This run uses the IHP SG13G2 PDK with a modified .lib file. The gates' delay, capacitance and power values were changed, so the results differ from those of the original IHP SG13G2. The other PDK files (.lef, .gds, wire RC) are unchanged.

## config.mk

```make
export PLATFORM = ihp-sg13g2
export DESIGN_NAME = voucher_redeem_ctrl
export DESIGN_NICKNAME = d
export VERILOG_FILES = /design/src/rtl/voucher_redeem_ctrl.sv
export SDC_FILE = /design/constraint.sdc
export NUM_CORES = 1
export LEC_CHECK = 0
export ABC_CLOCK_PERIOD_IN_PS = 2500
export BUFFER_PORTS_ARGS = -buffer_cell sg13g2_buf_4
export CAP_MARGIN = 20
export CORE_UTILIZATION = 35
export CTS_BUF_LIST = sg13g2_buf_8 sg13g2_buf_16
export DETAILED_ROUTE_END_ITERATION = 10
export LIB_FILES = /design/modified/sg13g2_stdcell_typ_1p20V_25C.lib
export PLACE_DENSITY = 0.54
export SETUP_SLACK_MARGIN = 0.02
export SLEW_MARGIN = 0
export SYNTH_ARGS = -nofsm -noshare
export SYNTH_HDL_FRONTEND = slang
export SYNTH_SLANG_ARGS = --single-unit
```

## constraint.sdc

```tcl
create_clock -name clk -period 2.5 [get_ports clk]
set_clock_uncertainty 0.05 [all_clocks]
set_input_delay 0.375 -clock clk [delete_from_list [all_inputs] [get_ports clk]]
set_output_delay 0.375 -clock clk [all_outputs]
set_load 0.02 [all_outputs]
```

## src/rtl/voucher_redeem_ctrl.sv

```systemverilog
// Voucher redemption controller: validates a scanned voucher code, rejects
// codes already redeemed among the last DEPTH accepted ones, and credits the
// voucher value into a saturating account balance.
module voucher_redeem_ctrl #(
   parameter int DEPTH = 8,
   parameter int BAL_W = 16
) (
   input  logic             clk,
   input  logic             reset,
   input  logic [15:0]      voucher_id,
   input  logic             scan_done,
   output logic             busy,
   output logic             result_valid,
   output logic [1:0]       status,
   output logic [7:0]       credit,
   output logic [BAL_W-1:0] balance,
   output logic             scan_dropped
);

   localparam int IDX_W = (DEPTH > 1) ? $clog2(DEPTH) : 1;

   localparam logic [1:0] ST_OK   = 2'b00;
   localparam logic [1:0] ST_BAD  = 2'b01;
   localparam logic [1:0] ST_DUP  = 2'b10;
   localparam logic [1:0] ST_ZERO = 2'b11;

   typedef enum logic [2:0] {S_IDLE, S_CHECK, S_LOOKUP, S_UPDATE, S_REPORT} state_t;

   state_t            r_state;
   state_t            w_next;
   logic [15:0]       r_id;
   logic [15:0]       r_tab [DEPTH];
   logic [DEPTH-1:0]  r_vld;
   logic [IDX_W-1:0]  r_wptr;
   logic [IDX_W-1:0]  r_idx;
   logic              r_match;
   logic [1:0]        r_res_status;
   logic [7:0]        r_res_credit;
   logic              r_busy;
   logic              r_result_valid;
   logic [1:0]        r_status;
   logic [7:0]        r_credit;
   logic [BAL_W-1:0]  r_balance;
   logic              r_scan_dropped;

   logic [3:0]        w_cksum;
   logic              w_bad;
   logic              w_zero;
   logic              w_hit;
   logic              w_last;
   logic [7:0]        w_credit;

   // Balance accumulation clamps at the all-ones value instead of wrapping.
   function automatic logic [BAL_W-1:0] sat_add(input logic [BAL_W-1:0] a, input logic [7:0] b);
      logic [BAL_W:0] sum;
      sum = {1'b0, a} + (BAL_W+1)'(b);
      return sum[BAL_W] ? {BAL_W{1'b1}} : sum[BAL_W-1:0];
   endfunction

   assign w_cksum  = r_id[15:12] ^ r_id[11:8] ^ r_id[7:4];
   assign w_bad    = (w_cksum != r_id[3:0]);
   assign w_zero   = (r_id[15:12] == 4'd0);
   assign w_hit    = r_vld[r_idx] && (r_tab[r_idx] == r_id);
   assign w_last   = (r_idx == IDX_W'(DEPTH-1));
   assign w_credit = {4'd0, r_id[15:12]} * 8'd10;

   // State register.
   always_ff @(posedge clk) begin
      if (reset) r_state <= S_IDLE;
      else       r_state <= w_next;
   end

   // Next-state decode.
   always_comb begin
      w_next = r_state;
      case (r_state)
         S_IDLE:   if (scan_done) w_next = S_CHECK;
         S_CHECK:  w_next = (w_bad || w_zero) ? S_REPORT : S_LOOKUP;
         S_LOOKUP: if (w_last) w_next = (r_match || w_hit) ? S_REPORT : S_UPDATE;
         S_UPDATE: w_next = S_REPORT;
         S_REPORT: w_next = S_IDLE;
         default:  w_next = S_IDLE;
      endcase
   end

   // Table storage; entries only become visible through their valid bits.
   always_ff @(posedge clk) begin
      if (!reset && r_state == S_UPDATE) r_tab[r_wptr] <= r_id;
   end

   // Control, lookup scan, result staging, balance and registered outputs.
   always_ff @(posedge clk) begin
      if (reset) begin
         r_vld          <= '0;
         r_wptr         <= '0;
         r_idx          <= '0;
         r_match        <= 1'b0;
         r_res_status   <= ST_OK;
         r_res_credit   <= 8'd0;
         r_busy         <= 1'b0;
         r_result_valid <= 1'b0;
         r_status       <= ST_OK;
         r_credit       <= 8'd0;
         r_balance      <= '0;
         r_scan_dropped <= 1'b0;
      end else begin
         r_busy         <= (w_next != S_IDLE);
         r_result_valid <= (r_state == S_REPORT);
         r_scan_dropped <= scan_done && (r_state != S_IDLE);
         case (r_state)
            S_IDLE: begin
               if (scan_done) begin
                  r_id    <= voucher_id;
                  r_idx   <= '0;
                  r_match <= 1'b0;
               end
            end
            S_CHECK: begin
               if (w_bad) begin
                  r_res_status <= ST_BAD;
                  r_res_credit <= 8'd0;
               end else if (w_zero) begin
                  r_res_status <= ST_ZERO;
                  r_res_credit <= 8'd0;
               end
            end
            S_LOOKUP: begin
               r_idx   <= r_idx + 1'b1;
               r_match <= r_match | w_hit;
               if (w_last && (r_match || w_hit)) begin
                  r_res_status <= ST_DUP;
                  r_res_credit <= 8'd0;
               end
            end
            S_UPDATE: begin
               r_vld[r_wptr] <= 1'b1;
               r_wptr        <= r_wptr + 1'b1;
               r_res_status  <= ST_OK;
               r_res_credit  <= w_credit;
               r_balance     <= sat_add(r_balance, w_credit);
            end
            S_REPORT: begin
               r_status <= r_res_status;
               r_credit <= r_res_credit;
            end
            default: ;
         endcase
      end
   end

   assign busy         = r_busy;
   assign result_valid = r_result_valid;
   assign status       = r_status;
   assign credit       = r_credit;
   assign balance      = r_balance;
   assign scan_dropped = r_scan_dropped;

endmodule

```

## ihp-sg13g2_excerpts/config.mk

```make
# Excerpt of ihp-sg13g2/config.mk
# The design's config.mk overrides what is set with ?=.
export DONT_USE_CELLS += \
sg13g2_lgcp_1 \
sg13g2_sighold \
sg13g2_slgcp_1 \
sg13g2_dfrbp_2
export CORE_MARGIN ?= 17.5
export PLACE_DENSITY ?= 0.65
export MIN_ROUTING_LAYER    ?= Metal2
export MAX_ROUTING_LAYER    ?= Metal5
```

## ihp-sg13g2_excerpts/tech.lef

```lef
# Excerpt of ihp-sg13g2/lef/sg13g2_tech.lef
LAYER Metal2
  TYPE ROUTING ;
  DIRECTION VERTICAL ;
  PITCH 0.48 ;
  WIDTH 0.20 ;
END Metal2
LAYER Metal3
  TYPE ROUTING ;
  DIRECTION HORIZONTAL ;
  PITCH 0.42 ;
  WIDTH 0.20 ;
END Metal3
LAYER Metal4
  TYPE ROUTING ;
  DIRECTION VERTICAL ;
  PITCH 0.48 ;
  WIDTH 0.20 ;
END Metal4
LAYER Metal5
  TYPE ROUTING ;
  DIRECTION HORIZONTAL ;
  PITCH 0.42 ;
  WIDTH 0.20 ;
END Metal5
# Excerpt of ihp-sg13g2/lef/sg13g2_stdcell.lef
SITE CoreSite
  CLASS CORE ;
  SIZE 0.48 BY 3.78 ;
END CoreSite
```

## ihp-sg13g2_excerpts/setRC.tcl

```tcl
# Excerpt of ihp-sg13g2/setRC.tcl
# Resistance in kohm and capacitance in pF, per um of wire. Final timing uses extracted values instead.
set_layer_rc -layer Metal2 -resistance 2.53519E-03 -capacitance 1.69121E-04
set_layer_rc -layer Metal3 -resistance 1.54329E-03 -capacitance 1.82832E-04
set_layer_rc -layer Metal4 -resistance 6.31424E-04 -capacitance 1.66454E-04
set_layer_rc -layer Metal5 -resistance 6.84051E-04 -capacitance 8.57431E-05
set_wire_rc -signal -resistance 2.07259E-03 -capacitance 1.73072E-04
set_wire_rc -clock -resistance 2.48603E-03 -capacitance 1.44812E-04
```

## ihp-sg13g2_excerpts/modified/cells.lib

```liberty
/* modified .lib: these are not the original PDK's values */
/* An excerpt, not the whole library; the values are the modified ones that the flow read. Cells:
   for some kinds of gate, the type with the most total area after synthesis (run 1). Some cells of
   the worst setup path after layout (run 1) are included. Some of that path's arcs have their delay
   table, with only the index points near the path's slews and loads. Of an arc's conditions, only
   those that set its delay on the path are kept. The other tables are samples, cut to their first
   index points. Everything else is left out. */
/* /design/modified/sg13g2_stdcell_typ_1p20V_25C.lib (modified) */
library (sg13g2_stdcell_typ_1p20V_25C) {
  delay_model : table_lookup;
  capacitive_load_unit (1,pf);
  leakage_power_unit : "1pW";
  time_unit : "1ns";
  voltage_unit : "1V";
  nom_voltage : 1.2;
  power_lut_template (POWER_7x7ds1) {
    variable_1 : input_transition_time;
    variable_2 : total_output_net_capacitance;
  }
  lu_table_template (TIMING_DELAY_7x7ds1) {
    variable_1 : input_net_transition;
    variable_2 : total_output_net_capacitance;
  }
  power_lut_template (passive_POWER_7x1ds1) {
    variable_1 : input_transition_time;
  }
  cell (sg13g2_a21oi_1) {
    area : 9.072;
    cell_leakage_power : 91.5816;
    pin (Y) {
      direction : "output";
      function : "!((A1*A2)+B1)";
      max_capacitance : 0.3;
    }
    pin (A1) {
      direction : "input";
      capacitance : 0.00217002;
      rise_capacitance : 0.00214986;
      fall_capacitance : 0.00219018;
    }
    pin (A2) {
      direction : "input";
      capacitance : 0.00219563;
      rise_capacitance : 0.00222899;
      fall_capacitance : 0.00216228;
    }
    pin (B1) {
      direction : "input";
      capacitance : 0.00207237;
      rise_capacitance : 0.00212314;
      fall_capacitance : 0.00202161;
    }
  }
  cell (sg13g2_a221oi_1) {
    area : 14.5152;
    pin (Y) {
      direction : "output";
      function : "!((A1*A2)+(B1*B2)+C1)";
      max_capacitance : 0.3;
      timing () {
        related_pin : "B2";
        timing_sense : negative_unate;
        timing_type : combinational;
        when : "(A1 * !A2 * B1 * !C1)";
        cell_fall (TIMING_DELAY_7x7ds1) {
          index_1 ("0.3294, 0.6408");
          index_2 ("0.0234, 0.039, 0.0648");
          values ( \
            "0.220361, 0.281882, 0.375311", \
            "0.290269, 0.364796, 0.471516" \
          );
        }
      }
    }
    pin (A1) {
      direction : "input";
      capacitance : 0.00213592;
      rise_capacitance : 0.0021177;
      fall_capacitance : 0.00215413;
    }
    pin (A2) {
      direction : "input";
      capacitance : 0.00216178;
      rise_capacitance : 0.00219655;
      fall_capacitance : 0.00212702;
    }
    pin (B1) {
      direction : "input";
      capacitance : 0.00210566;
      rise_capacitance : 0.00209967;
      fall_capacitance : 0.00211165;
    }
    pin (B2) {
      direction : "input";
      capacitance : 0.00217482;
      rise_capacitance : 0.00222138;
      fall_capacitance : 0.00212828;
    }
    pin (C1) {
      direction : "input";
      capacitance : 0.00205625;
      rise_capacitance : 0.00211203;
      fall_capacitance : 0.00200047;
    }
  }
  cell (sg13g2_and2_1) {
    area : 9.072;
    cell_leakage_power : 121.097;
    pin (X) {
      direction : "output";
      function : "(A*B)";
      max_capacitance : 0.3;
      timing () {
        related_pin : "A";
        timing_sense : positive_unate;
        timing_type : combinational;
        cell_rise (TIMING_DELAY_7x7ds1) {
          index_1 ("0.0186, 0.0966, 0.174");
          index_2 ("0.001, 0.0234, 0.039");
          values ( \
            "0.0590048, 0.120223, 0.159119", \
            "0.0876536, 0.149738, 0.188566", \
            "0.106454, 0.169274, 0.208303" \
          );
        }
      }
    }
    pin (A) {
      direction : "input";
      capacitance : 0.00233916;
      rise_capacitance : 0.00234082;
      fall_capacitance : 0.00233748;
    }
    pin (B) {
      direction : "input";
      capacitance : 0.00233323;
      rise_capacitance : 0.00238234;
      fall_capacitance : 0.00228412;
    }
  }
  cell (sg13g2_buf_1) {
    area : 7.2576;
    cell_leakage_power : 57.3648;
    pin (X) {
      direction : "output";
      function : "A";
      max_capacitance : 0.3;
      timing () {
        related_pin : "A";
        timing_sense : positive_unate;
        timing_type : combinational;
        cell_rise (TIMING_DELAY_7x7ds1) {
          index_1 ("0.0966, 0.174");
          index_2 ("0.039, 0.0648, 0.108");
          values ( \
            "0.148514, 0.203811, 0.296468", \
            "0.165044, 0.220435, 0.312968" \
          );
        }
      }
    }
    pin (A) {
      direction : "input";
      capacitance : 0.00196915;
      rise_capacitance : 0.00199468;
      fall_capacitance : 0.00194362;
    }
  }
  cell (sg13g2_dfrbpq_1) {
    area : 48.9888;
    cell_leakage_power : 449.254;
    pin (Q) {
      direction : "output";
      function : "IQ";
      max_capacitance : 0.3;
      timing () {
        related_pin : "CLK";
        timing_sense : non_unate;
        timing_type : rising_edge;
        cell_rise (TIMING_DELAY_7x7ds1) {
          index_1 ("0.0186, 0.0966");
          index_2 ("0.039, 0.0648");
          values ( \
            "0.267521, 0.340109", \
            "0.306165, 0.378392" \
          );
        }
      }
    }
    pin (CLK) {
      direction : "input";
      capacitance : 0.00218805;
      rise_capacitance : 0.00234579;
      fall_capacitance : 0.00200402;
      internal_power () {
        rise_power (passive_POWER_7x1ds1) {
          index_1 ("0.0186, 0.0966");
          values ( \
            "0.00740136, 0.00714254" \
          );
        }
      }
    }
    pin (D) {
      direction : "input";
      capacitance : 0.0011215;
      rise_capacitance : 0.00111353;
      fall_capacitance : 0.00112948;
    }
    pin (RESET_B) {
      direction : "input";
      capacitance : 0.00401846;
      rise_capacitance : 0.00402631;
      fall_capacitance : 0.00401192;
    }
    ff (IQ,IQN) {
      clear : "RESET_B'";
      clocked_on : "CLK";
      next_state : "D";
    }
  }
  cell (sg13g2_inv_1) {
    area : 5.4432;
    cell_leakage_power : 66.7834;
    pin (Y) {
      direction : "output";
      function : "!(A)";
      max_capacitance : 0.3;
      timing () {
        related_pin : "A";
        timing_sense : negative_unate;
        timing_type : combinational;
        cell_rise (TIMING_DELAY_7x7ds1) {
          index_1 ("0.0186, 0.0966, 0.174");
          index_2 ("0.001, 0.0234");
          values ( \
            "0.0162461, 0.0670686", \
            "0.0314684, 0.100629", \
            "0.0390728, 0.127214" \
          );
        }
      }
    }
    pin (A) {
      direction : "input";
      capacitance : 0.00295347;
      rise_capacitance : 0.00300678;
      fall_capacitance : 0.00290018;
    }
  }
  cell (sg13g2_mux2_1) {
    area : 18.144;
    cell_leakage_power : 120.706;
    pin (X) {
      direction : "output";
      function : "(!S*A0)+(S*A1)";
      max_capacitance : 0.3;
      internal_power () {
        related_pin : "S";
        rise_power (POWER_7x7ds1) {
          index_1 ("0.0186, 0.0966");
          index_2 ("0.001, 0.0234");
          values ( \
            "0.00816909, 0.00851163", \
            "0.00808689, 0.00841206" \
          );
        }
      }
    }
    pin (A0) {
      direction : "input";
      capacitance : 0.00241908;
      rise_capacitance : 0.00245602;
      fall_capacitance : 0.00238213;
    }
    pin (A1) {
      direction : "input";
      capacitance : 0.00250961;
      rise_capacitance : 0.0025464;
      fall_capacitance : 0.00247282;
    }
    pin (S) {
      direction : "input";
      capacitance : 0.00439377;
      rise_capacitance : 0.00443403;
      fall_capacitance : 0.00435351;
    }
  }
  cell (sg13g2_mux4_1) {
    area : 38.1024;
    pin (X) {
      direction : "output";
      function : "(A0*(!S0*!S1))+(A1*(S0*!S1))+(A2*(!S0*S1))+(A3*(S0*S1))";
      max_capacitance : 0.3;
      timing () {
        related_pin : "S0";
        timing_sense : negative_unate;
        timing_type : combinational;
        when : "(A2 * !A3 * S1)";
        cell_fall (TIMING_DELAY_7x7ds1) {
          index_1 ("0.0966, 0.174, 0.3294");
          index_2 ("0.001, 0.0234");
          values ( \
            "0.210985, 0.283708", \
            "0.233716, 0.30636", \
            "0.267163, 0.339635" \
          );
        }
      }
    }
    pin (A0) {
      direction : "input";
      capacitance : 0.00242069;
      rise_capacitance : 0.00245852;
      fall_capacitance : 0.00238286;
    }
    pin (A1) {
      direction : "input";
      capacitance : 0.00240097;
      rise_capacitance : 0.00243648;
      fall_capacitance : 0.00236548;
    }
    pin (A2) {
      direction : "input";
      capacitance : 0.00241951;
      rise_capacitance : 0.00245584;
      fall_capacitance : 0.00238319;
    }
    pin (A3) {
      direction : "input";
      capacitance : 0.00247324;
      rise_capacitance : 0.00250855;
      fall_capacitance : 0.00243793;
    }
    pin (S0) {
      direction : "input";
      capacitance : 0.00717644;
      rise_capacitance : 0.00855267;
      fall_capacitance : 0.0058002;
    }
    pin (S1) {
      direction : "input";
      capacitance : 0.0043657;
      rise_capacitance : 0.00441377;
      fall_capacitance : 0.00431764;
    }
  }
  cell (sg13g2_nand2_1) {
    area : 7.2576;
    cell_leakage_power : 42.2477;
    pin (Y) {
      direction : "output";
      function : "!(A*B)";
      max_capacitance : 0.3;
    }
    pin (A) {
      direction : "input";
      capacitance : 0.00216445;
      rise_capacitance : 0.00219573;
      fall_capacitance : 0.00213317;
    }
    pin (B) {
      direction : "input";
      capacitance : 0.00223359;
      rise_capacitance : 0.00232202;
      fall_capacitance : 0.00214515;
    }
  }
  cell (sg13g2_nand4_1) {
    area : 10.8864;
    pin (Y) {
      direction : "output";
      function : "!(A*B*C*D)";
      max_capacitance : 0.3;
      timing () {
        related_pin : "C";
        timing_sense : negative_unate;
        timing_type : combinational;
        cell_fall (TIMING_DELAY_7x7ds1) {
          index_1 ("0.0186, 0.0966");
          index_2 ("0.001, 0.0234");
          values ( \
            "0.0649356, 0.210833", \
            "0.0859688, 0.235424" \
          );
        }
      }
    }
    pin (A) {
      direction : "input";
      capacitance : 0.00215327;
      rise_capacitance : 0.00217685;
      fall_capacitance : 0.00212969;
    }
    pin (B) {
      direction : "input";
      capacitance : 0.00225775;
      rise_capacitance : 0.00233023;
      fall_capacitance : 0.00218527;
    }
    pin (C) {
      direction : "input";
      capacitance : 0.0022718;
      rise_capacitance : 0.00235381;
      fall_capacitance : 0.00218979;
    }
    pin (D) {
      direction : "input";
      capacitance : 0.00224951;
      rise_capacitance : 0.00234095;
      fall_capacitance : 0.00215806;
    }
  }
  cell (sg13g2_nor3_1) {
    area : 9.072;
    cell_leakage_power : 95.0841;
    pin (Y) {
      direction : "output";
      function : "!(A+B+C)";
      max_capacitance : 0.3;
    }
    pin (A) {
      direction : "input";
      capacitance : 0.00328197;
      rise_capacitance : 0.00323744;
      fall_capacitance : 0.00332648;
    }
    pin (B) {
      direction : "input";
      capacitance : 0.00329426;
      rise_capacitance : 0.00328379;
      fall_capacitance : 0.00330475;
    }
    pin (C) {
      direction : "input";
      capacitance : 0.00315965;
      rise_capacitance : 0.00324404;
      fall_capacitance : 0.00307526;
    }
  }
  cell (sg13g2_nor4_1) {
    area : 10.8864;
    pin (Y) {
      direction : "output";
      function : "!(A+B+C+D)";
      max_capacitance : 0.3;
      timing () {
        related_pin : "D";
        timing_sense : negative_unate;
        timing_type : combinational;
        cell_rise (TIMING_DELAY_7x7ds1) {
          index_1 ("0.0966, 0.174, 0.3294");
          index_2 ("0.001, 0.0234");
          values ( \
            "0.130207, 0.497978", \
            "0.156042, 0.534836", \
            "0.193431, 0.61327" \
          );
        }
      }
    }
    pin (A) {
      direction : "input";
      capacitance : 0.00325556;
      rise_capacitance : 0.00321812;
      fall_capacitance : 0.00329299;
    }
    pin (B) {
      direction : "input";
      capacitance : 0.00327327;
      rise_capacitance : 0.00326332;
      fall_capacitance : 0.00328321;
    }
    pin (C) {
      direction : "input";
      capacitance : 0.00323984;
      rise_capacitance : 0.00325493;
      fall_capacitance : 0.00322474;
    }
    pin (D) {
      direction : "input";
      capacitance : 0.00308752;
      rise_capacitance : 0.00318766;
      fall_capacitance : 0.0029874;
    }
  }
  cell (sg13g2_o21ai_1) {
    area : 9.072;
    cell_leakage_power : 68.3856;
    pin (Y) {
      direction : "output";
      function : "!((A1+A2)*B1)";
      max_capacitance : 0.3;
      timing () {
        related_pin : "A1";
        timing_sense : negative_unate;
        timing_type : combinational;
        cell_rise (TIMING_DELAY_7x7ds1) {
          index_1 ("0.0186, 0.0966");
          index_2 ("0.001, 0.0234");
          values ( \
            "0.0728572, 0.243753", \
            "0.10393, 0.279075" \
          );
        }
      }
    }
    pin (A1) {
      direction : "input";
      capacitance : 0.00333783;
      rise_capacitance : 0.00342954;
      fall_capacitance : 0.00324613;
    }
    pin (A2) {
      direction : "input";
      capacitance : 0.00330719;
      rise_capacitance : 0.00349226;
      fall_capacitance : 0.00312212;
    }
    pin (B1) {
      direction : "input";
      capacitance : 0.00317753;
      rise_capacitance : 0.00326662;
      fall_capacitance : 0.00308844;
    }
  }
  cell (sg13g2_or2_1) {
    area : 9.072;
    cell_leakage_power : 56.2985;
    pin (X) {
      direction : "output";
      function : "(A+B)";
      max_capacitance : 0.3;
      timing () {
        related_pin : "B";
        timing_sense : positive_unate;
        timing_type : combinational;
        cell_fall (TIMING_DELAY_7x7ds1) {
          index_1 ("0.174, 0.3294");
          index_2 ("0.001, 0.0234");
          values ( \
            "0.182838, 0.270145", \
            "0.225826, 0.317057" \
          );
        }
      }
    }
    pin (A) {
      direction : "input";
      capacitance : 0.00229594;
      rise_capacitance : 0.00228715;
      fall_capacitance : 0.00230472;
    }
    pin (B) {
      direction : "input";
      capacitance : 0.00213632;
      rise_capacitance : 0.00218453;
      fall_capacitance : 0.0020881;
    }
  }
  cell (sg13g2_tiehi) {
    area : 7.2576;
    cell_leakage_power : 57.4854;
    pin (L_HI) {
      direction : "output";
      function : "1";
    }
  }
  cell (sg13g2_xnor2_1) {
    area : 14.5152;
    cell_leakage_power : 155.814;
    pin (Y) {
      direction : "output";
      function : "!(A^B)";
      max_capacitance : 0.3;
      timing () {
        related_pin : "B";
        timing_sense : non_unate;
        timing_type : combinational;
        cell_rise (TIMING_DELAY_7x7ds1) {
          index_1 ("0.0186, 0.0966");
          index_2 ("0.001, 0.0234");
          values ( \
            "0.0348836, 0.133355", \
            "0.0558249, 0.160005" \
          );
        }
      }
      internal_power () {
        related_pin : "B";
        rise_power (POWER_7x7ds1) {
          index_1 ("0.0186, 0.0966, 0.174");
          index_2 ("0.001, 0.0234");
          values ( \
            "0.00588645, 0.00586198", \
            "0.00563693, 0.00575359", \
            "0.00564106, 0.0057639" \
          );
        }
      }
    }
    pin (A) {
      direction : "input";
      capacitance : 0.00590288;
      rise_capacitance : 0.00593773;
      fall_capacitance : 0.00586803;
    }
    pin (B) {
      direction : "input";
      capacitance : 0.00534273;
      rise_capacitance : 0.00536509;
      fall_capacitance : 0.00532036;
    }
  }
}
```

(results with the modified .lib)
# [After elaboration in Yosys (flattened, before gate mapping)]
# Memories as Yosys holds them, arrays and structs flattened. A register that Yosys moved wholly into a read port is not among the register bits.
# Cells that the tools add are included.
[word_totals] out_inout_bits=29 n_memories=1 wordCells=80 register_bits=73 mem_bits_rw=128
[op_classes] n_eq_ne=10 bitwise_logic=5 reduce_logical=17 multipliers=1 add_sub_neg=3 n_lt_le_gt_ge=3 muxes=26
[mem_list] name="r_tab" words=8 word_bits=16 read_ports=1 rd_ports_with_merged_regs=1 write_ports=1 line_no="32" text="logic [15:0] r_tab [DEPTH];"
[ops] operator="$mux W8" count=3
[ops] operator="$pmux W8 S3" count=1
[ops] operator="$mux W3" count=7
[ops] operator="$add A16 B8 Y17" count=1
[ops] operator="$eq A16 B16 Y1" count=1
[ops] operator="$mux W16" count=1
[ops] operator="$pmux W3 S4" count=1
[ops] operator="$reduce_bool A3 Y1" count=3
[ops] operator="$lt A3 B4 Y1 const B" count=2
[ops] operator="$or A8 B8 Y8" count=1
[ops] operator="$xor A4 B4 Y4" count=2
[ops] operator="$mul A4 B3 Y7 const B" count=1
[ops] operator="$add A3 B1 Y3 const B" count=2
[ops] operator="$eq A3 B2 Y1 const B" count=2
[ops] operator="$eq A3 B3 Y1 const B" count=2
[ops] operator="$mux W2" count=3
[ops] operator="$pmux W2 S3" count=1
[ops] operator="$pmux W3 S2" count=1
[ops] operator="$reduce_and A3 Y1" count=2
[ops] operator="$logic_and A1 B1 Y1" count=5
[ops] operator="$mux W1" count=5
[ops] operator="$logic_not A4 Y1" count=1
[ops] operator="$ne A2 B2 Y1 const B" count=2
[ops] operator="$ne A4 B4 Y1" count=1
[ops] operator="other kinds (13)" count=14

# [Longest topological paths before layout]
# Gate-level depths: netlist (run 1).
[logic_depth] word_depth=8 ltp_mapped=13 depth_no_buf=8

# [Worst setup path after synthesis (run 1)]
# No wires, ideal clock.
[synth_timing] kind="flip-flop to flip-flop" startpoint="register r_balance[2] (netlist: balance[2])" endpoint="register r_balance[7] (netlist: balance[7])" setup_time_ps=139 arrival_time_ps=1502 stages_incl_launch_ff=11 path_buffers=2 slack_ps=809 cell_sequence="dfrbpq_1 -> buf_8 -> or2_2 -> nand4_1 -> nand4_1 -> and3_1 -> a221oi_1 -> buf_2 -> nor4_2 -> nor3_1 -> nor3_1"
[synth_between] elab_chain_cells=2
[synth_rtl] item="start, declared" line_no="43" text="logic [BAL_W-1:0] r_balance;"
[synth_rtl] item="start signal, assigned" line_no="140" text="r_balance <= sat_add(r_balance, w_credit);"
[synth_rtl] item="$add A16 B8 Y17" line_no="56" text="sum = {1'b0, a} + (BAL_W+1)'(b);"
[synth_rtl] item="$mux W16" line_no="57" text="return sum[BAL_W] ? {BAL_W{1'b1}} : sum[BAL_W-1:0];"
# Every way passes these cells.
# A chain may end at the register's enable or synchronous reset.

# [Cells and area after synthesis (run 1), for the excerpt's cell types]
[synth_cell_usage] cell_type="dfrbpq_1" count=202 area_um2=9895.7
[synth_cell_usage] cell_type="mux2_1" count=163 area_um2=2957.5
[synth_cell_usage] cell_type="mux4_1" count=34 area_um2=1295.5
[synth_cell_usage] cell_type="xnor2_1" count=29 area_um2=420.9
[synth_cell_usage] cell_type="buf_1" count=49 area_um2=355.6
[synth_cell_usage] cell_type="a21oi_1" count=36 area_um2=326.6
[synth_cell_usage] cell_type="nand2_1" count=43 area_um2=312.1
[synth_cell_usage] cell_type="nor3_1" count=26 area_um2=235.9
[synth_cell_usage] cell_type="o21ai_1" count=26 area_um2=235.9
[synth_cell_usage] cell_type="nand4_1" count=12 area_um2=130.6
[synth_cell_usage] cell_type="and2_1" count=14 area_um2=127.0
[synth_cell_usage] cell_type="a221oi_1" count=6 area_um2=87.1
[synth_cell_usage] cell_type="inv_1" count=15 area_um2=81.6
[synth_cell_usage] cell_type="or2_1" count=7 area_um2=63.5
[synth_cell_usage] cell_type="nor4_1" count=5 area_um2=54.4
[synth_cell_usage] cell_type="tiehi" count=1 area_um2=7.3
[synth_cell_usage] cell_type="other types (19)" count=139 area_um2=1458.7
[synth_cell_usage] cell_type="all cells" count=807 area_um2=18045.9

# [Worst setup path after layout (run 1), arc by arc]
# Loads are pin plus wire capacitance. Wire resistance can move a delay away from a plain table lookup.
[layout_path_start] kind="flip-flop to flip-flop" launch_clk_at_ns=0.2070
[layout_arcs] cell_type="dfrbpq_1" arc="CLK to Q" edge_in_out="rise to rise" wire_delay_in_ns=0.0000 input_transition_ns=0.0183 fanout=7 load_cap_pF=0.0407 cell_delay_ns=0.2719 t_out_ns=0.4789
[layout_arcs] cell_type="buf_1" arc="A to X" edge_in_out="rise to rise" wire_delay_in_ns=0.0002 input_transition_ns=0.1715 fanout=8 load_cap_pF=0.0788 cell_delay_ns=0.2491 t_out_ns=0.7282
[layout_arcs] cell_type="mux4_1" arc="S0 to X" edge_in_out="rise to fall" wire_delay_in_ns=0.0018 input_transition_ns=0.2496 fanout=1 load_cap_pF=0.0048 cell_delay_ns=0.2624 t_out_ns=0.9925
[layout_arcs] cell_type="mux2_1" arc="A1 to X" edge_in_out="fall to fall" wire_delay_in_ns=0.0001 input_transition_ns=0.0420 fanout=1 load_cap_pF=0.0073 cell_delay_ns=0.1149 t_out_ns=1.1075
[layout_arcs] cell_type="xnor2_1" arc="B to Y" edge_in_out="fall to rise" wire_delay_in_ns=0.0001 input_transition_ns=0.0415 fanout=1 load_cap_pF=0.0054 cell_delay_ns=0.0606 t_out_ns=1.1681
[layout_arcs] cell_type="nand4_1" arc="C to Y" edge_in_out="rise to fall" wire_delay_in_ns=0.0001 input_transition_ns=0.0614 fanout=2 load_cap_pF=0.0167 cell_delay_ns=0.1802 t_out_ns=1.3484
[layout_arcs] cell_type="nor4_1" arc="D to Y" edge_in_out="fall to rise" wire_delay_in_ns=0.0004 input_transition_ns=0.1743 fanout=1 load_cap_pF=0.0112 cell_delay_ns=0.3280 t_out_ns=1.6768
[layout_arcs] cell_type="a221oi_1" arc="B2 to Y" edge_in_out="rise to fall" wire_delay_in_ns=0.0002 input_transition_ns=0.3380 fanout=7 load_cap_pF=0.0314 cell_delay_ns=0.2536 t_out_ns=1.9306
[layout_arcs] cell_type="or2_1" arc="B to X" edge_in_out="fall to fall" wire_delay_in_ns=0.0005 input_transition_ns=0.1960 fanout=1 load_cap_pF=0.0034 cell_delay_ns=0.1982 t_out_ns=2.1293
[layout_arcs] cell_type="a21oi_1" arc="A2 to Y" edge_in_out="fall to rise" wire_delay_in_ns=0.0000 input_transition_ns=0.0439 fanout=1 load_cap_pF=0.0018 cell_delay_ns=0.0562 t_out_ns=2.1856
[layout_path_end] arrival_time_ns=2.1856 t_required_ns=2.5392 slack_ns=0.3537

(results with the modified .lib)
==> run_results.csv, run 1 <==
group,metric,value,unit
outcome,status,"completed",
sta,slew_headroom,80.9,%
logic_synthesis,ys_ff_latch,202,
placed_design,place_congestion,0.443,
global_route,grt_usage,6.04,%
sta,fmax,466,MHz
cts,clock_latency,0.21,ns
layout,nets,1105,
routing,drtIter0Drc,224,
floorplan,coreArea,50500,um^2
global_route,grt_max_degree,9,
logic_synthesis,synth_area,18000,um^2
pwr,ir_drop,5450,uV
placed_design,placed_cells,1053,
global_route,antenna_found_initial,0,
logic_synthesis,synth_area_per_cell,22.4,um^2
setup_path,cp-end-kind,"flop",
global_route,grt_first_pass_wirelength,48100,um
global_route,grt_pass1_vias,6879,
logic_synthesis,yosysSeqAreaShare,54.8,%
cts,cts_tree,"built",
routing,num_vias,6271,
cts,cts-resized-gates,0,
cts,cts_buffer_depth,3,
sta,setup_viol,0,
cts,cts-root-buf,"buf_8",
logic_synthesis,yosys.area.top_type,"dfrbpq_1",
setup_path,critPathKind,"reg2reg",
sta,rsz0062_at_grt,"false",
cts,numCtsBuffers,31,
routing,final_antenna_net_count,0,
logic_synthesis,synth_top_area_share,54.8,%
pwr,p_per_area,345,nW/um^2
layout,layout-drive-gt1-share,8.19,%
floorplan,initial_core_util,35.7,%
floorplan,die_x,262,um
sta,tightest_slew,0.480,ns
layout,layout_common_cells,"dfrbpq_1 (202), tiehi (202), mux2_1 (163)",
sta,fin_crit_sh,85.9,%
floorplan,pin_count,48,
cts,cts.sinks,202,
cts,cts_setup_buffers,0,
layout,diodes,0,
floorplan,die_y,262,um
layout,instances_no_fill,1087,
routing,drt_wl_total,31400,um
logic_synthesis,synth_cells,807,
floorplan,tap-cell-count,0,
cts,htreeDepth,2,
layout,areaGrowthSynthToFinish,19.0,%
sta,min_period,2.15,ns
cts,hold_buffers,0,
setup_path,critPathMaxFanout,8,
hold_path,hold_path_class,"reg2reg",
sta,drv_fanout,0,
pwr,leakage,1.84,uW
placed_design,place.port_buffers,46,
global_route,gr-total-overflow,0,
floorplan,die_area,68700,um^2
setup_path,crit_path_start_kind,"flop",
setup_path,crit_arrival,2.19,ns
sta,final-max-slew-violation-count,0,
flow_run,drv_cap,0,
logic_synthesis,ys_types,35,
routing,vias_per_cell,5.77,
logic_synthesis,ys.warnings.count,1,
logic_synthesis,synth_area_leaders,"dfrbpq_1 (55%), mux2_1 (16%), mux4_1 (7.2%), xnor2_1 (2.3%), buf_1 (2.0%)",
sta,finalHoldViolCount,0,
layout,multi_input_area,7320,um^2
layout,regArea,9900,um^2
routing,dr.pass1.iters,4,
logic_synthesis,synth_top_flop_cell,"dfrbpq_1",
cts,clk_pin_slew,0.02,ns
pwr,finalPower,7400,uW
sta,tns,0,ns
routing,drc,0,
setup_path,reg2reg_depth,9,
layout,fin_area,21500,um^2
hold_path,holdPathStages,2,
setup_path,critPathRequiredTime,2.54,ns
placed_design,post-dp-hpwl,23400,um
sta,whs,0.214,ns
layout,fillers,2978,
placed_design,post_dp_cell_area,20000,um^2
floorplan,rows,59,
routing,wire_per_inst,28.8,um
==> final timing paths <==
path / from / end / slack [ns]
hold / removal: r_res_credit[3] / credit[3] / 0.21
setup reg to reg: flop / r_res_status[0] / 0.35
setup / recovery: flop / r_res_status[0] / 0.35
hold reg to reg: r_res_credit[3] / credit[3] / 0.21
==> layer usage <==
| metal | wire length [um] | part of all wire (%) | vias up | GRT usage (%) |
|---|---|---|---|---|
| Metal1 | - | - | 3403 | - |
| Metal2 | 16300 | 52 | 2810 | 14.0 |
| Metal3 | 14600 | 46 | 58 | 10.4 |
| Metal4 | 519 | 1.7 | 0 | 0.126 |
| Metal5 | 0 | 0 | - | 0 |
==> sequential cells by signal, indices dropped and copies added (netlist names), named ones only <==
register	cells
r_tab	128
busy	1
r_id	16
result_valid	1
r_res_credit	7
scan_dropped	1
r_vld	8
r_wptr	3
r_match	1
status	2
credit	7
r_idx	3
balance	16
r_state	3
r_res_status	2
==> power breakdown <==
part	internal, uW	total, uW	switching (uW)
Combinational	752	1650	900
Sequential	3210	3410	195
Clock	1500	2350	846
==> through the flow <==
step	utilization, %	setup slack [ns]
finish	42.5	0.354
global route	42.5	0.156
CTS	42.5	0.299
detailed placement	39.7	0.300
global placement	39.7	0.352
floorplan	-	0.809
==> synthesized netlist by cell type (5+ instances only) <==
cell type,instances
a221oi_1,6
buf_2,27
xnor2_1,29
mux2_1,163
nand3b_1,5
a21o_1,15
nor2b_1,7
xor2_1,9
nand4_1,12
buf_1,49
nor4_1,5
a21oi_1,36
nor2_1,27
or2_1,7
o21ai_1,26
mux4_1,34
dfrbpq_1,202
nand2b_1,7
nand2_1,43
inv_1,15
and2_1,14
nor3_1,26
nand3_1,21
==> worst max-delay path, cell delays in order, from the launching register on <==
cell      delay, ns
dfrbpq_1       0.27
buf_1          0.25
mux4_1         0.26
mux2_1         0.11
xnor2_1        0.06
nand4_1        0.18
nor4_1         0.33
a221oi_1       0.25
or2_1          0.20
a21oi_1        0.06
==> cells by family (layout without fill, tap and decap cells) <==
family | Yosys count | in the layout | synth area share [%]
other | 2 | 203 | 0.0804
AND/OR/NAND/NOR | 185 | 185 | 9.14
XOR/XNOR | 38 | 38 | 3.06
flip-flops | 202 | 202 | 54.8
buffers and inverters | 98 | 177 | 4.54
AO/OA/AOI/OAI | 85 | 85 | 4.78
multiplexers | 197 | 197 | 23.6
==> cell type report <==
type / instances / area share [%]
Sequential cell: 202 / 46.1
Multi-Input combinational cell: 505 / 34.1
Tie cell: 203 / 6.86
Clock buffer: 34 / 6.68
Timing Repair Buffer: 128 / 5.91
Inverter: 15 / 0.380
Note: power is estimated with default switching activity, not from simulation.
==> inputs of run 2 (changes only) <==
Settings changed: ABC_AREA set to 1, PLACE_DENSITY 0.54 to 0.53, RECOVER_POWER set to 25, SLEW_MARGIN 0 to 25.
(results with the modified .lib)
==> run 2 against run 1 <==
Effect of this change: cell area grew 2.4%; clock-buffer cell count is the same; setup slack gained 0.26 ns; register-to-register slack gained 0.26 ns; total power shrank 8.8%; sequential power shrank 3%; die area grew 3.4%; largest cell class unchanged; sequential cell count is the same; cell count grew 43%; critical path depth grew 11; core utilization shrank 0.50 points.
==> run_results.csv, run 2 <==
group,metric,value,unit
global_route,gr-total-overflow,0,
cts,cts_tree,"built",
sta,rsz0062_at_grt,"false",
setup_path,timing.critical_path.to,"r_res_credit[6]",
cts,cts-root-buf,"buf_8",
routing,drc,0,
floorplan,die_y,266,um
floorplan,rows,60,
pwr,p_sw_share,25.8,%
cts,cts_setup_buffers,0,
placed_design,placed_cells,1518,
pwr,ir_drop,6790,uV
setup_path,rrSetupSlack,0.62,ns
logic_synthesis,synth_area_per_cell,15.0,um^2
sta,fin_crit_sh,75.4,%
setup_path,critPathKind,"reg2reg",
sta,fmax,531,MHz
setup_path,crit_arrival,1.93,ns
placed_design,post-dp-hpwl,27900,um
global_route,grt_usage,6.74,%
placed_design,place.port_buffers,46,
cts,cts.sinks,202,
placed_design,place_congestion,0.471,
routing,dr.pass1.iters,4,
global_route,grt_max_degree,9,
cts,numCtsBuffers,31,
logic_synthesis,ys_types,28,
sta,tns,0,ns
cts,cts_buffer_depth,3,
routing,num_vias,8332,
layout,layout-drive-gt1-share,5.15,%
global_route,grt_first_pass_wirelength,57400,um
setup_path,critPathMaxFanout,8,
setup_path,reg2reg_depth,20,
layout,areaGrowthSynthToFinish,17.2,%
pwr,p_int,5010,uW
logic_synthesis,synth_area,18800,um^2
floorplan,coreArea,52400,um^2
routing,drtIter0Drc,236,
layout,nets,1570,
cts,clk_pin_slew,0.02,ns
setup_path,reg2reg_to,"r_res_credit[6]",
logic_synthesis,synth_most_common_cell,"nand2_1",
logic_synthesis,synth_comb_area_leader,"simple AND/OR/NAND/NOR gates",
layout,diodes,0,
logic_synthesis,ys.warnings.count,1,
logic_synthesis,yosys-mux-area-fraction,0,%
layout,regArea,9900,um^2
routing,wire_per_inst,23.4,um
logic_synthesis,synthXorXnorAreaFrac,2.48,%
logic_synthesis,yosysSeqAreaShare,52.8,%
floorplan,pin_count,48,
sta,setup_viol,0,
cts,cts-resized-gates,0,
cts,htreeDepth,2,
global_route,antenna_found_initial,0,
layout,fillers,3326,
setup_path,critPathRequiredTime,2.54,ns
pwr,p_per_area,307,nW/um^2
logic_synthesis,ys_ff_latch,202,
logic_synthesis,synth_top_area_share,52.8,%
pwr,finalPower,6750,uW
routing,drt_wl_total,36400,um
logic_synthesis,synth_area_leaders,"dfrbpq_1 (53%), nand2_1 (12%), o21ai_1 (8.6%), nand3_1 (6.0%), nand2b_1 (4.2%)",
logic_synthesis,yosys.area_share.simple,24.1,%
cts,hold_buffers,0,
setup_path,cp-end-kind,"flop",
sta,slew_headroom,80.5,%
layout,multi_input_area,7100,um^2
pwr,leakage,1.88,uW
layout,layout_common_cells,"nand2_1 (305), dfrbpq_1 (202), tiehi (202)",
global_route,grt_pass1_vias,8703,
sta,finalHoldViolCount,0,
pwr,clock_power_share,34.9,%
outcome,status,"completed",
layout,instances_no_fill,1552,
floorplan,initial_core_util,35.8,%
logic_synthesis,synth_top_flop_cell,"dfrbpq_1",
floorplan,die_x,266,um
pwr,pwr-share-comb,16.1,%
setup_path,crit_path_start_kind,"flop",
sta,min_period,1.88,ns
flow_run,drv_cap,0,
sta,tightest_slew,0.490,ns
floorplan,die_area,71000,um^2
routing,final_antenna_net_count,0,
logic_synthesis,yosys.area.top_type,"dfrbpq_1",
routing,vias_per_cell,5.37,
cts,clock_latency,0.21,ns
sta,whs,0.211,ns
hold_path,hold_path_class,"reg2reg",
logic_synthesis,synth_commonest_cells,"nand2_1 (305), dfrbpq_1 (202), o21ai_1 (178)",
floorplan,tap-cell-count,0,
logic_synthesis,synth_cells,1247,
layout,largest_reg_flops,128,
logic_synthesis,synth_compound_area_share,11.3,%
layout,regMostFlops,"r_tab",
sta,drv_fanout,0,
pwr,p_switching,1740,uW
pwr,p_seq_share,49.0,%
sta,final-max-slew-violation-count,0,
layout,final_common_cell,"nand2_1",
==> run 2: worst min path at each step <==
stage | from | end | slack [ns] | cells after the start
finish | credit[1] | credit[1] | 0.21 | 2
global route | voucher_id[3] | r_id[3] | 0.22 | 3
CTS | status[0] | status[0] | 0.22 | 2
detailed placement | status[0] | status[0] | 0.21 | 2
global placement | credit[2] | credit[2] | 0.21 | 2
floorplan | r_res_credit[5] | r_res_credit[5] | 0.20 | 2
==> run 2: worst max-delay path, cell delays in order, from the launching register on <==
cell      delay, ns
dfrbpq_1       0.23
buf_1          0.14
buf_1          0.14
buf_1          0.11
buf_1          0.12
nand2_1        0.06
nand3_1        0.03
nand2_1        0.04
nand2_1        0.03
nand2_1        0.05
xnor2_1        0.05
nand2_1        0.05
inv_1          0.04
nand3_1        0.07
inv_1          0.03
nand3_1        0.11
nand2_1        0.05
nand3_1        0.16
buf_1          0.12
nand4_1        0.04
nand2_1        0.04
==> run 2: power groups by stage <==
stage / registers [uW] / logic (uW) / clock network, uW
5_1_grt: 3330 / 1280 / 2520
2_1_floorplan: 3270 / 809 / 0
4_1_cts: 3310 / 1130 / 2400
3_3_place_gp: 3330 / 1120 / 0
6_report: 3310 / 1090 / 2350
3_5_place_dp: 3330 / 1120 / 0
==> run 2: cell type report <==
type | count | area share, %
multi-input combinational | 813 | 32.3
tie | 203 | 6.70
sequential | 202 | 45.0
timing repair buffer | 154 | 5.69
inverter | 146 | 3.78
clock buffer | 34 | 6.52
==> run 2: logic make-up (layout without fill, tap and decap cells) <==
kind of cell	after synthesis	count (layout)
compound gates	228	228
xor+xnor	32	32
buf+inv	230	334
flops	202	202
other cells	2	203
simple gates	553	553
==> run 2: stage by stage <==
stage / worst slack (ns) / utilization, % / area [um^2]
floorplan: 1.31 / - / 20200
global placement: 0.607 / 39.6 / 20800
detailed placement: 0.560 / 39.6 / 20800
CTS: 0.557 / 42.4 / 22200
global route: 0.298 / 42.0 / 22000
finish: 0.616 / 42.0 / 22000
==> run 2: layer usage <==
layer	up-vias	GRT usage, %	routed length, um
Metal5	-	0	0
Metal1	4564	-	-
Metal2	3701	15.8	18900
Metal4	0	0	377
Metal3	67	11.5	17100
